$ cat config.mk
export PLATFORM = asap7
export DESIGN_NAME = reaction_meter
export DESIGN_NICKNAME = d
export VERILOG_FILES = /design/src/rtl/reaction_pkg.sv /design/src/rtl/ms_tick_gen.sv /design/src/rtl/reaction_meter.sv
export SDC_FILE = /design/constraint.sdc
export NUM_CORES = 1
export LEC_CHECK = 0
export ABC_AREA = 1
export BUFFER_PORTS_ARGS = -buffer_cell BUFx3_ASAP7_75t_R
export CAP_MARGIN = 15
export CORE_ASPECT_RATIO = 1.75
export CORE_MARGIN = 0.5
export CORE_UTILIZATION = 50
export CORNER = BC
export CTS_CLUSTER_DIAMETER = 10
export DETAILED_ROUTE_END_ITERATION = 7
export GPL_TIMING_DRIVEN = 0
export HOLD_SLACK_MARGIN = 12.0
export PLACE_DENSITY = 0.69
export SLEW_MARGIN = 20
export SYNTH_ARGS = -nofsm -noshare
export SYNTH_HDL_FRONTEND = slang
export SYNTH_SLANG_ARGS = --single-unit
export TNS_END_PERCENT = 10
$ cat constraint.sdc
# times in ps, capacitances in fF
create_clock -name clk -period 435 [get_ports clk]
set_input_delay 87 -clock clk [delete_from_list [all_inputs] [get_ports clk]]
set_output_delay 87 -clock clk [all_outputs]
set_load 5 [all_outputs]
$ cat src/rtl/reaction_pkg.sv
// rtl/reaction_pkg.sv - shared state encoding and default constants for reaction_meter
// Purpose: FSM state enum and default TICK_DIV / RESULT_W / TIMEOUT_MS values.
// Ports: none (package).
package reaction_pkg;

   typedef enum logic [2:0] {
      IDLE      = 3'd0,
      ARM       = 3'd1,
      WAIT_STIM = 3'd2,
      MEASURE   = 3'd3,
      DONE      = 3'd4,
      FAULT     = 3'd5
   } state_t;

   localparam int TICK_DIV_DEF   = 50000;  // 1 ms at 50 MHz
   localparam int RESULT_W_DEF   = 14;
   localparam int TIMEOUT_MS_DEF = 9999;

endpackage

$ cat src/rtl/ms_tick_gen.sv
// rtl/ms_tick_gen.sv - millisecond prescaler producing a one-cycle tick
// Purpose: counts 0..TICK_DIV-1 while enabled and wraps; tick is high in the wrap cycle.
// Ports:
//   clk, rst_n : clock, asynchronous active-low reset
//   clr        : synchronous clear to 0 (priority over en)
//   en         : advance the prescaler this cycle
//   tick       : high in the cycle the prescaler wraps
module ms_tick_gen
   import reaction_pkg::*;
#(
   parameter int TICK_DIV = TICK_DIV_DEF
) (
   input  logic clk,
   input  logic rst_n,
   input  logic clr,
   input  logic en,
   output logic tick
);

   localparam int            CW   = (TICK_DIV > 1) ? $clog2(TICK_DIV) : 1;
   localparam logic [CW-1:0] LAST = CW'(TICK_DIV - 1);
   localparam logic [CW-1:0] ONE  = CW'(1);

   logic [CW-1:0] cnt;

   assign tick = en && (cnt == LAST);

   always_ff @(posedge clk or negedge rst_n) begin
      if (!rst_n) begin
         cnt <= '0;
      end else if (clr) begin
         cnt <= '0;
      end else if (en) begin
         cnt <= tick ? '0 : cnt + ONE;
      end
   end

endmodule

$ cat src/rtl/reaction_meter.sv
// rtl/reaction_meter.sv - reaction time meter between the random-delay timer and score logic
// Purpose: on a start edge re-arms the stimulus timer, waits for the stimulus edge, then
//   measures milliseconds until a new button press; reports result, false start or timeout.
// Optional feature: define REACTION_BEST_EN to add the best-result register and port.
// Ports:
//   clk, rst_n   : clock, asynchronous active-low reset
//   start        : round request, rising edge acts
//   stim         : stimulus level from the random-delay timer
//   btn          : debounced, synchronised button level
//   timer_en     : one-cycle pulse re-arming the timer
//   result       : measured reaction time in ms
//   result_valid : result holds a valid measurement
//   false_start  : press seen before the stimulus
//   timeout      : no press within TIMEOUT_MS
//   busy         : round in progress (ARM, WAIT_STIM, MEASURE)
//   best         : smallest valid result since reset (REACTION_BEST_EN only)
module reaction_meter
   import reaction_pkg::*;
#(
   parameter int TICK_DIV   = TICK_DIV_DEF,
   parameter int RESULT_W   = RESULT_W_DEF,
   parameter int TIMEOUT_MS = TIMEOUT_MS_DEF
) (
   input  logic                clk,
   input  logic                rst_n,
   input  logic                start,
   input  logic                stim,
   input  logic                btn,
   output logic                timer_en,
   output logic [RESULT_W-1:0] result,
   output logic                result_valid,
   output logic                false_start,
   output logic                timeout,
   output logic                busy
`ifdef REACTION_BEST_EN
   ,
   output logic [RESULT_W-1:0] best
`endif
);

   localparam logic [RESULT_W-1:0] TO_VAL  = RESULT_W'(TIMEOUT_MS);
   localparam logic [RESULT_W-1:0] TO_LAST = RESULT_W'(TIMEOUT_MS - 1);
   localparam logic [RESULT_W-1:0] ONE     = RESULT_W'(1);

   state_t state, state_nxt;

   logic start_d, stim_d, btn_d;
   logic start_rise, stim_rise, btn_rise;

   logic                tick;
   logic [RESULT_W-1:0] ms_cnt;
   logic [RESULT_W-1:0] ms_now;
   logic                timeout_hit;

   logic                timer_en_nxt;
   logic [RESULT_W-1:0] result_nxt;
   logic                valid_nxt, fs_nxt, to_nxt;

   assign start_rise = start & ~start_d;
   assign stim_rise  = stim  & ~stim_d;
   assign btn_rise   = btn   & ~btn_d;

   // Prescaler only runs while measuring, so it always restarts from 0 on a stim edge.
   ms_tick_gen #(.TICK_DIV(TICK_DIV)) u_tick (
      .clk   (clk),
      .rst_n (rst_n),
      .clr   (state != MEASURE),
      .en    (state == MEASURE),
      .tick  (tick)
   );

   // Count as it will be after this cycle's tick, so a press on the wrap cycle
   // reports the wrapped value (including TIMEOUT_MS itself).
   assign ms_now      = tick ? ms_cnt + ONE : ms_cnt;
   assign timeout_hit = tick && (ms_cnt == TO_LAST);

   assign busy = (state == ARM) || (state == WAIT_STIM) || (state == MEASURE);

   always_ff @(posedge clk or negedge rst_n) begin
      if (!rst_n) begin
         state        <= IDLE;
         start_d      <= 1'b0;
         stim_d       <= 1'b0;
         btn_d        <= 1'b0;
         ms_cnt       <= '0;
         timer_en     <= 1'b0;
         result       <= '0;
         result_valid <= 1'b0;
         false_start  <= 1'b0;
         timeout      <= 1'b0;
      end else begin
         state        <= state_nxt;
         start_d      <= start;
         stim_d       <= stim;
         btn_d        <= btn;
         timer_en     <= timer_en_nxt;
         result       <= result_nxt;
         result_valid <= valid_nxt;
         false_start  <= fs_nxt;
         timeout      <= to_nxt;
         if (state != MEASURE) begin
            ms_cnt <= '0;
         end else if (tick && (ms_cnt != TO_VAL)) begin
            ms_cnt <= ms_cnt + ONE;
         end
      end
   end

   always_comb begin
      state_nxt    = state;
      timer_en_nxt = 1'b0;
      result_nxt   = result;
      valid_nxt    = result_valid;
      fs_nxt       = false_start;
      to_nxt       = timeout;

      case (state)
         IDLE, DONE, FAULT: begin
            if (start_rise) state_nxt = ARM;
         end
         ARM: begin
            state_nxt = WAIT_STIM;
         end
         WAIT_STIM: begin
            if (start_rise) begin
               state_nxt = ARM;
            end else if (btn_rise) begin
               state_nxt = FAULT;
               fs_nxt    = 1'b1;
            end else if (stim_rise) begin
               state_nxt = MEASURE;
            end
         end
         MEASURE: begin
            if (start_rise) begin
               state_nxt = ARM;
            end else if (btn_rise) begin
               state_nxt  = DONE;
               result_nxt = ms_now;
               valid_nxt  = 1'b1;
            end else if (timeout_hit) begin
               state_nxt  = FAULT;
               result_nxt = TO_VAL;
               to_nxt     = 1'b1;
            end
         end
         default: begin
            state_nxt = IDLE;
         end
      endcase

      // Every path into ARM (fresh round or abort) clears the report and re-arms the timer.
      if (state_nxt == ARM) begin
         timer_en_nxt = 1'b1;
         result_nxt   = '0;
         valid_nxt    = 1'b0;
         fs_nxt       = 1'b0;
         to_nxt       = 1'b0;
      end
   end

`ifdef REACTION_BEST_EN
   logic valid_d;

   always_ff @(posedge clk or negedge rst_n) begin
      if (!rst_n) begin
         best    <= '1;
         valid_d <= 1'b0;
      end else begin
         valid_d <= result_valid;
         if (result_valid && !valid_d && (result < best)) best <= result;
      end
   end
`endif

endmodule
; ---- Yosys cells after proc, flatten, opt, wreduce, memory -nomap -nowiden
; Index checks and enable logic that the tools add are counted.
[op_classes]
bitwise = 6
n_eq_ne = 12
n_reduce_logical = 18
n_addsub = 2
mux = 31
[ops]
columns = operator, count
row1 = $mux W14, 8
row2 = $mux W16, 3
row3 = $mux W3, 7
row4 = $add A16 B1 Y16 const B, 1
row5 = $eq A16 B16 Y1 const B, 1
row6 = $add A14 B1 Y14 const B, 1
row7 = $eq A14 B14 Y1 const B, 1
row8 = $ne A14 B14 Y1 const B, 1
row9 = $mux W1, 12
row10 = $pmux W3 S4, 1
row11 = $reduce_bool A2 Y1, 6
row12 = $reduce_and A3 Y1, 3
row13 = $eq A3 B1 Y1 const B, 2
row14 = $eq A3 B2 Y1 const B, 2
row15 = $eq A3 B3 Y1 const B, 2
row16 = $ne A2 B1 Y1 const B, 2
row17 = $reduce_and A4 Y1, 1
row18 = $and A1 B1 Y1, 3
row19 = $logic_and A1 B1 Y1, 3
row20 = $logic_not A3 Y1, 1
row21 = $ne A3 B2 Y1 const B, 1
row22 = $not A1 Y1, 3
row23 = $reduce_bool A3 Y1, 1
row24 = $reduce_or A3 Y1, 1
row25 = $logic_or A1 B1 Y1, 2
[totals]
out_inout_bits = 19
register_bits = 54
input_bits = 5

; ---- Logic depth before layout (Yosys ltp)
; Gate-level depths: netlist of run 1.
[depth]
depth_word = 10
mapped_depth = 12
ltp_nobuf = 11

; ---- Cells and area by module
; Synthesis of run 1 repeated with hierarchy kept, for this count alone.
[unflattened]
hier_cells = 382
area_unflattened_um2 = 52.561
[modules_own_cells]
columns = module, cells_per_inst, seq_area_each_um2, instances, area_each_um2
row1 = reaction_meter, 257, 14.405, 1, 35.648
row2 = ms_tick_gen, 125, 6.065, 1, 16.913

; ---- Least setup slack after synthesis of run 1
; OpenSTA, ideal clock, no wires.
[synth_timing]
kind = input to register
start = in btn
end = reg result[0]
setup_slack_ps = 178.6
n_path_buf = 1
cell_stages = 9
setup_time_ps = 15.3
arrival_ps = 241.1
required_time_ps = 419.7
path_cell_list = NAND2x2 INVx1 AND3x1 AO21x1 AOI21x1 OAI21x1 NAND2x2 BUFx6f OAI21x1
[synth_between]
elab_chain_len = 7
[synth_lines]
columns = element, line
row1 = "start, declared", reaction_meter.sv:28  ; input logic btn,
row2 = $and A1 B1 Y1 *, reaction_meter.sv:61  ; assign btn_rise = btn & ~btn_d;
row3 = "$mux W3, on equally long branches", "reaction_meter.sv:137, reaction_meter.sv:127"
row4 = "$mux W3, on equally long branches", "reaction_meter.sv:135, reaction_meter.sv:125"
row5 = $pmux W3 S4, reaction_meter.sv:117  ; case (state)
row6 = $eq A3 B1 Y1, reaction_meter.sv:153  ; if (state_nxt == ARM) begin
row7 = $ne A2 B1 Y1 (no source line) (tied with other cells), --
row8 = $reduce_and A3 Y1 (no source line), --
row9 = "end signal, assigned", reaction_meter.sv:97  ; result <= result_nxt;
row10 = "end, declared", reaction_meter.sv:30  ; output logic [RESULT_W-1:0] result,
; Mark *: on every way between the ends. The rest lies on a longest branch, timed or not. The select of a mux whose other input is x is not followed.
; A chain may end at the register's enable or synchronous reset.

; ---- Worst setup path in the final report of run 1
[layout_timing]
start = reg state[2]
end = out busy
[layout_between]
elab_chain_len = 3
[layout_lines]
columns = element, line
row1 = "start, declared", reaction_meter.sv:45  ; state_t state, state_nxt;
row2 = "start signal, assigned", reaction_meter.sv:92  ; state <= state_nxt;
row3 = $eq A3 B1 Y1 or $eq A3 B2 Y1 (tied branches), reaction_meter.sv:77  ; assign busy = (state == ARM) || (state == WAIT_STIM) || (state == MEASURE);
row4 = $logic_or A1 B1 Y1, reaction_meter.sv:77
row5 = $logic_or A1 B1 Y1 *, reaction_meter.sv:77
row6 = "end, declared", reaction_meter.sv:34  ; output logic busy
; Mark *: on every way between the ends. The rest lies on a longest branch, timed or not.

==> key figures, run 1 <==
Outcome
  – Status: complete, no violations

STA
  – RSZ-0062 raised after global routing: no
  – Final setup fails: 0
  – Pins Over Slew Limit: 0
  – Final hold vios: 0
  – Achievable frequency: 3.90 GHz
  – Post-layout min period: 257 ps
  – Normalized max-slew margin: 0.596
  – Worst slew pin tran: 129 ps
  – Setup TNS: 0 ps
  – Clock skew: 3.13 ps
  – Crit share post-route: 0.590

Synthesis
  – Area share of the largest cell type after synthesis: 0.430
  – Yosys cell types: 32
  – Synthesized area: 47.6 sq um
  – Top post-synthesis cells by area: DFFASRHQNx1, NOR2x1, NAND2x1, AO21x1, INVx1
  – Seq/Total Area, Yosys: 0.430
  – Synth Area per Inst: 0.136 sq um
  – Syn Inst Count: 350
  – Syn. warnings: 1
  – Yosys top cell by area: DFFASRHQNx1
  – Synth Register Bits: 54

Hold path
  – WHS Path Cells: 1
  – Worst Min Path Start: result[7]$_DFFE_PN0P_
  – Hold endpoint: result[7]$_DFFE_PN0P_
  – Tightest Hold Check Type: reg2reg

Floorplanning
  – Io pins: 24
  – Die Area: 117 sq um
  – Die width: 8.38 um
  – Starting Density: 0.515
  – Die height: 13.9 um
  – Core area: 92.5 sq um
  – Std cell rows: 47

Route
  – Post-route ant nets: 0
  – M3 routed wirelength: 484 um
  – Avg WL per Cell: 1.51 um
  – Routed wire length: 797 um
  – Drt initial violations: 44
  – Vias per cell: 5.82
  – M2 Wirelength: 267 um
  – Remaining DRCs: 0
  – Routed M4 length: 29 um
  – Top sig layer: M5
  – Vias: 3074
  – DR pass1 iterations: 4

Placement
  – Routability cong.: 0.526
  – IO Port Bufs: 23
  – Post-DP HPWL: 639 um
  – DP Area: 54.7 sq um

Final layout
  – Nets: 438
  – Area grow syn2layout: 16.9%
  – N_diodes: 0
  – Fin area: 55.7 sq um
  – Ratio of cells with drive above 1 in the final layout: 0.196

Clocking
  – CTS tree: built
  – Clock Tree Buf Depth: 2
  – Number of setup buffers added after CTS: 0
  – Clock-pin slew on the worst setup and hold paths: 21 ps
  – Root Driver: BUFx4
  – # clock sinks: 54
  – Clock latency on the worst-skew pair: 45 ps
  – Hold buffer count at cts: 0
  – PostCTS Resize Cnt: 0
  – TritonCTS Buffers: 5
  – CTS H-tree depth: 2

Power
  – Pleak: 26.0 nW
  – Peak supply drop: 2.84 mV
  – PD cells: 9610 nW/um^2

GRT
  – Gr usage total: 0.0907
  – Largest net degree at the start of global routing: 55
  – GRT Residual Overflow: 0
  – Vias in the first global route: 2954
  – First-pass GRT wire length: 1330 um

Setup path
  – CP Cell Sequence: INVx3 > NOR2x1 > AO21x1 > BUFx3
  – Setup slack, reg-to-reg: 184 ps
  – Worst reg2reg path startpoint: state[2]$_DFF_PN0_
  – CP arrival: 170 ps
  – Crit-path max cell delay: 56 ps
  – Setup Crit Path Kind: reg2out
  – Worst R2R End: result[9]$_DFFE_PN0P_
  – CP required: 348 ps
  – CP startpoint kind: flip-flop
  – R2R depth: 11
  – Worst-path maximum fanout: 4
  – Worst setup EP type: primary output
  – Crit path max-delay cell type: DFFASRHQNx1

Flow run
  – Max-cap check violation count: 0
state kept, by name, summed over array words and instances (netlist names):
| name | cells |
|---|---|
| btn_d | 1 |
| false_start | 1 |
| ms_cnt | 14 |
| result | 14 |
| result_valid | 1 |
| start_d | 1 |
| state | 3 |
| stim_d | 1 |
| timeout | 1 |
| timer_en | 1 |
| u_tick.cnt | 16 |
critical path: cells and delay by family (launching register included):
family,cells,cell delay (ps)
AO/OA/AOI/OAI,1,19
flip-flops,1,56
buffers and inverters,2,33
AND/OR/NAND/NOR,1,16
cell usage in the layout (no fill, tap or decap), drive strengths merged:
cell type / instances
NAND3: 10
BUF: 40
AOI211: 1
AO32: 1
AO22: 1
INV: 62
XNOR2: 3
DFFASRHQN: 54
OR2: 3
TIEHI: 54
AO21: 30
AND2: 13
XOR2: 7
AND3: 17
NOR3: 4
AND4: 3
AND5: 1
OR4: 4
OAI21: 21
OA21: 7
OAI22: 6
AOI21: 10
OR5: 2
NAND2: 39
NOR2: 41
through the flow:
step	cells	power [mW]	utilization	worst slack, ps	hold slack [ps]
floorplan	403	0.372	-	179	36.9
global placement	520	0.424	0.591	142	37.9
detailed placement	520	0.427	0.591	141	38.2
CTS	528	0.539	0.602	178	37.8
global route	528	0.553	0.602	174	36.8
finish	528	0.535	0.602	178	38.1
cell type report:
cell class	instances	area, sq um
buffer	9	0.758
clock buffer	8	0.991
fill	545	36.8
inverter	62	2.78
multi-input combinational	224	23.6
sequential	54	20.5
tap	94	2.74
tie	54	2.36
timing repair buffer	23	2.01
report_power, final:
group / internal (mW) / switching, mW
clock network: 0.0564 / 0.0570
logic: 0.0819 / 0.162
registers: 0.155 / 0.0226
total: 0.294 / 0.242
synthesized netlist by cell type, drive strengths merged:
cell type and n:
OR2 3, AND5 1, XNOR2 3, OR5 2, AND3 17, XOR2 7
AND4 3, OAI22 6, AO32 1, OR4 4, OA21 7, DFFASRHQN 54
NAND2 39, NOR3 4, AOI211 1, AOI21 10, BUF 9, AND2 13
NOR2 41, AO22 1, TIEHI 1, NAND3 10, INV 62, AO21 30
OAI21 21
logic make-up after synthesis:
group | count (synthesis) | synth area share
other cells | 1 | 0.000918
buf+inv | 71 | 0.0744
xor+xnor | 10 | 0.0337
flops | 54 | 0.430
compound gates | 77 | 0.173
simple gates | 137 | 0.288
layer usage:
metal  up-vias  track usage
M5           0       0.0281
M3          81        0.223
M1        1229            -
M7           -            0
M4          19       0.0139
M2        1745        0.167
M6           0            0
how the worst max path moves through the flow:
stage | from | end | slack [ps] | cells after the start
6_report | state[2]$_DFF_PN0_ | busy | 178 | 4
2_1_floorplan | btn | result[0]$_DFFE_PN0P_ | 179 | 9
5_1_grt | state[2]$_DFF_PN0_ | busy | 174 | 4
3_5_place_dp | btn | result[1]$_DFFE_PN0P_ | 141 | 10
3_3_place_gp | btn | result[1]$_DFFE_PN0P_ | 142 | 10
4_1_cts | state[2]$_DFF_PN0_ | busy | 178 | 4
Power figures use the tool's default switching activity.
==> run 2, diff against run 1 <==
- ABC_AREA: 1 -> 0
- PLACE_DENSITY: 0.69 -> 0.72
- clock period: 435 -> 220 ps (I/O delays scaled with it)
==> key figures, run 2 <==
STA
  – Achievable frequency: 4.09 GHz
  – Final setup fails: 34
  – Normalized max-slew margin: 0.592
  – Clock skew: 4.34 ps
  – Post-layout min period: 245 ps
  – Setup TNS: -411 ps
  – RSZ-0062 raised after global routing: yes
  – Pins Over Slew Limit: 0
  – Final setup margin: -24.6 ps
  – Crit share post-route: 1.11
  – Final hold vios: 0
  – Worst slew pin tran: 131 ps
  – Hold Slack: 14.1 ps

Floorplanning
  – Io pins: 24
  – Die Area: 109 sq um
  – Die height: 13.5 um
  – Core area: 87.9 sq um
  – Std cell rows: 46
  – Starting Density: 0.505
  – Die width: 8.12 um

Setup path
  – Setup slack, reg-to-reg: -25 ps
  – CP startpoint kind: flip-flop
  – Crit path from: u_tick.cnt[1]$_DFF_PN0_
  – Worst reg2reg path startpoint: u_tick.cnt[1]$_DFF_PN0_
  – Worst setup path endpoint: result[6]$_DFFE_PN0P_
  – Worst-path maximum fanout: 8
  – Worst setup EP type: flip-flop
  – CP required: 251 ps
  – Worst R2R End: result[6]$_DFFE_PN0P_
  – Setup Crit Path Kind: reg2reg
  – R2R depth: 7
  – CP arrival: 276 ps

Route
  – Vias per cell: 6.36
  – Avg WL per Cell: 1.75 um
  – Post-route ant nets: 0
  – Routed wire length: 880 um
  – Drt initial violations: 58
  – DR pass1 iterations: 3
  – Vias: 3197
  – Remaining DRCs: 0

Final layout
  – N_diodes: 0
  – Nets: 415
  – Top Registers: u_tick.cnt x16, ms_cnt x14, result x14
  – Multi-input logic area: 21.9 sq um
  – Ratio of cells with drive above 1 in the final layout: 0.331
  – Fin area: 55.4 sq um
  – Highest-count cells in the layout ignoring fill and taps: DFFASRHQNx1, TIEHIx1, BUFx3
  – Fin util: 0.631
  – Area grow syn2layout: 24.9%
  – Register area: 20.5 sq um
  – Biggest register: u_tick.cnt
  – Fill cells: 499
  – Number of flip-flops in the largest register: 16

Placement
  – Post-DP HPWL: 633 um
  – Routability cong.: 0.563
  – IO Port Bufs: 23
  – DP Area: 51.7 sq um

Synthesis
  – Top post-synthesis cells by area: DFFASRHQNx1, AND2x2, NAND2x1, OR3x1, AND3x1
  – Largest family of logic cells by synthesized area: simple AND/OR/NAND/NOR gates
  – Area share of the largest cell type after synthesis: 0.461
  – Async SR Flop Fraction: 1.00
  – Syn Inst Count: 298
  – Synth cell count leaders: DFFASRHQNx1, INVx1, AND2x2, NAND2x1, OR3x1
  – Syn. warnings: 1
  – Synthesized area: 44.4 sq um
  – Yosys top cell by area: DFFASRHQNx1
  – Fraction of the mapped netlist area in simple logic gates: 0.297
  – Most common cell in the netlist: DFFASRHQNx1
  – Synth Area per Inst: 0.149 sq um
  – Yosys cell types: 37
  – Synth Register Bits: 54
  – Post-synthesis compound-gate area fraction: 0.135
  – Ys flop type: DFFASRHQNx1
  – Seq/Total Area, Yosys: 0.461
  – Adder-Cell Fraction of Synth Area: 0
  – Xor/xnor share of the synthesized area: 0.0509

Clocking
  – Clock latency on the worst-skew pair: 46 ps
  – # clock sinks: 54
  – TritonCTS Buffers: 5
  – CTS tree: built
  – Clock Tree Buf Depth: 2
  – Root Driver: BUFx4
  – Clock-pin slew on the worst setup and hold paths: 22 ps
  – CTS H-tree depth: 2

Power
  – Peak supply drop: 5.69 mV
  – PD cells: 16700 nW/um^2
  – Tot Pwr: 0.923 mW
  – Pleak: 29.0 nW

Hold path
  – Tightest Hold Check Type: in2async

GRT
  – First-pass GRT wire length: 1430 um
  – Gr usage total: 0.105
  – GRT Residual Overflow: 0
  – Vias in the first global route: 3012
  – Largest net degree at the start of global routing: 55

Outcome
  – Failing checks: setup timing
  – Status: complete, but fails checks

Flow run
  – Max-cap check violation count: 0
==> run 2: cell count changes in the layout (fill, tap and decap cells not counted), moves of 5 or more <==
| cell | previous run | this run |
|---|---|---|
| AND2x2 | 13 | 22 |
| AO21x1 | 30 | 6 |
| AOI21x1 | 10 | 3 |
| BUFx3 | 25 | 51 |
| INVx1 | 58 | 27 |
| NAND2x1 | 34 | 23 |
| NAND2x2 | 5 | 0 |
| NAND3x1 | 10 | 2 |
| NOR2x1 | 39 | 6 |
| OAI21x1 | 21 | 12 |
| OR3x1 | 0 | 22 |
| OR4x1 | 4 | 11 |
| OR5x1 | 2 | 8 |
==> run 2: report_power, final <==
group	switching (mW)	internal, mW	total, mW
logic	0.271	0.166	0.437
clock network	0.120	0.0664	0.187
registers	0.0262	0.273	0.300
total	0.417	0.506	0.923
==> run 2: critical path, stage by stage (launching register included) <==
cell and delay [ps]:
DFFASRHQNx1 51, OR4x1 33, OR3x1 25, OR3x1 27, BUFx6f 19, OR5x1 30
XOR2x2 27, AO32x1 18
==> run 2: worst min-delay path by stage <==
stage | from | depth (start not counted) | slack (ps) | end
after floorplan | rst_n | 0 | 27 | btn_d$_DFF_PN0_
after global placement | result[13]$_DFFE_PN0P_ | 1 | 38 | result[13]$_DFFE_PN0P_
after detailed placement | result[13]$_DFFE_PN0P_ | 1 | 39 | result[13]$_DFFE_PN0P_
after CTS | rst_n | 1 | 16 | result[11]$_DFFE_PN0P_
after global routing | rst_n | 1 | 16 | ms_cnt[4]$_DFFE_PN0P_
final | rst_n | 1 | 14 | result[11]$_DFFE_PN0P_
==> run 2: timing repair <==
item,4_1_cts,5_1_grt
setup buffers,18,5
pin swaps,25,13
hold buffers,6,0
endpoints found under the setup margin,39,38
gates resized for setup,14,3
endpoints found under the hold margin,3,0
==> run 2: routing by layer <==
layer  part of all wire  vias up  track usage  routed length (um)
M5                0.028        0       0.0345                  25
M2                 0.31     1808        0.194                 273
M4                0.050       27       0.0155                  44
M7                    0        -            0                   0
M6                    0        0            0                   0
M1                    -     1217            -                   -
M3                 0.61      145        0.257                 537
==> run 2: cells by family (layout without fill, tap and decap cells) <==
| logic type | after synthesis | after routing |
|---|---|---|
| other | 1 | 54 |
| buffers and inverters | 43 | 103 |
| DFF | 54 | 54 |
| AOI/OAI and AO/OA | 48 | 48 |
| xor gates and xnor gates | 14 | 14 |
| and+or+nand+nor | 138 | 138 |
==> run 2: metrics by stage <==
step           worst slack [ps]  instances
4_1_cts                   -21.8        498
5_1_grt                   -28.5        503
3_3_place_gp              -42.0        466
6_report                  -24.6        503
3_5_place_dp              -42.7        466
2_1_floorplan             -28.2        351
==> run 2: final cells by class <==
cell class | instances | share of cell area
buffer | 13 | 0.0247
clock buffer | 6 | 0.0105
clock inverter | 2 | 0.00289
inverter | 30 | 0.0245
multi-input combinational | 200 | 0.396
sequential | 54 | 0.369
tap | 92 | 0.0484
tie | 54 | 0.0426
timing repair buffer | 52 | 0.0815
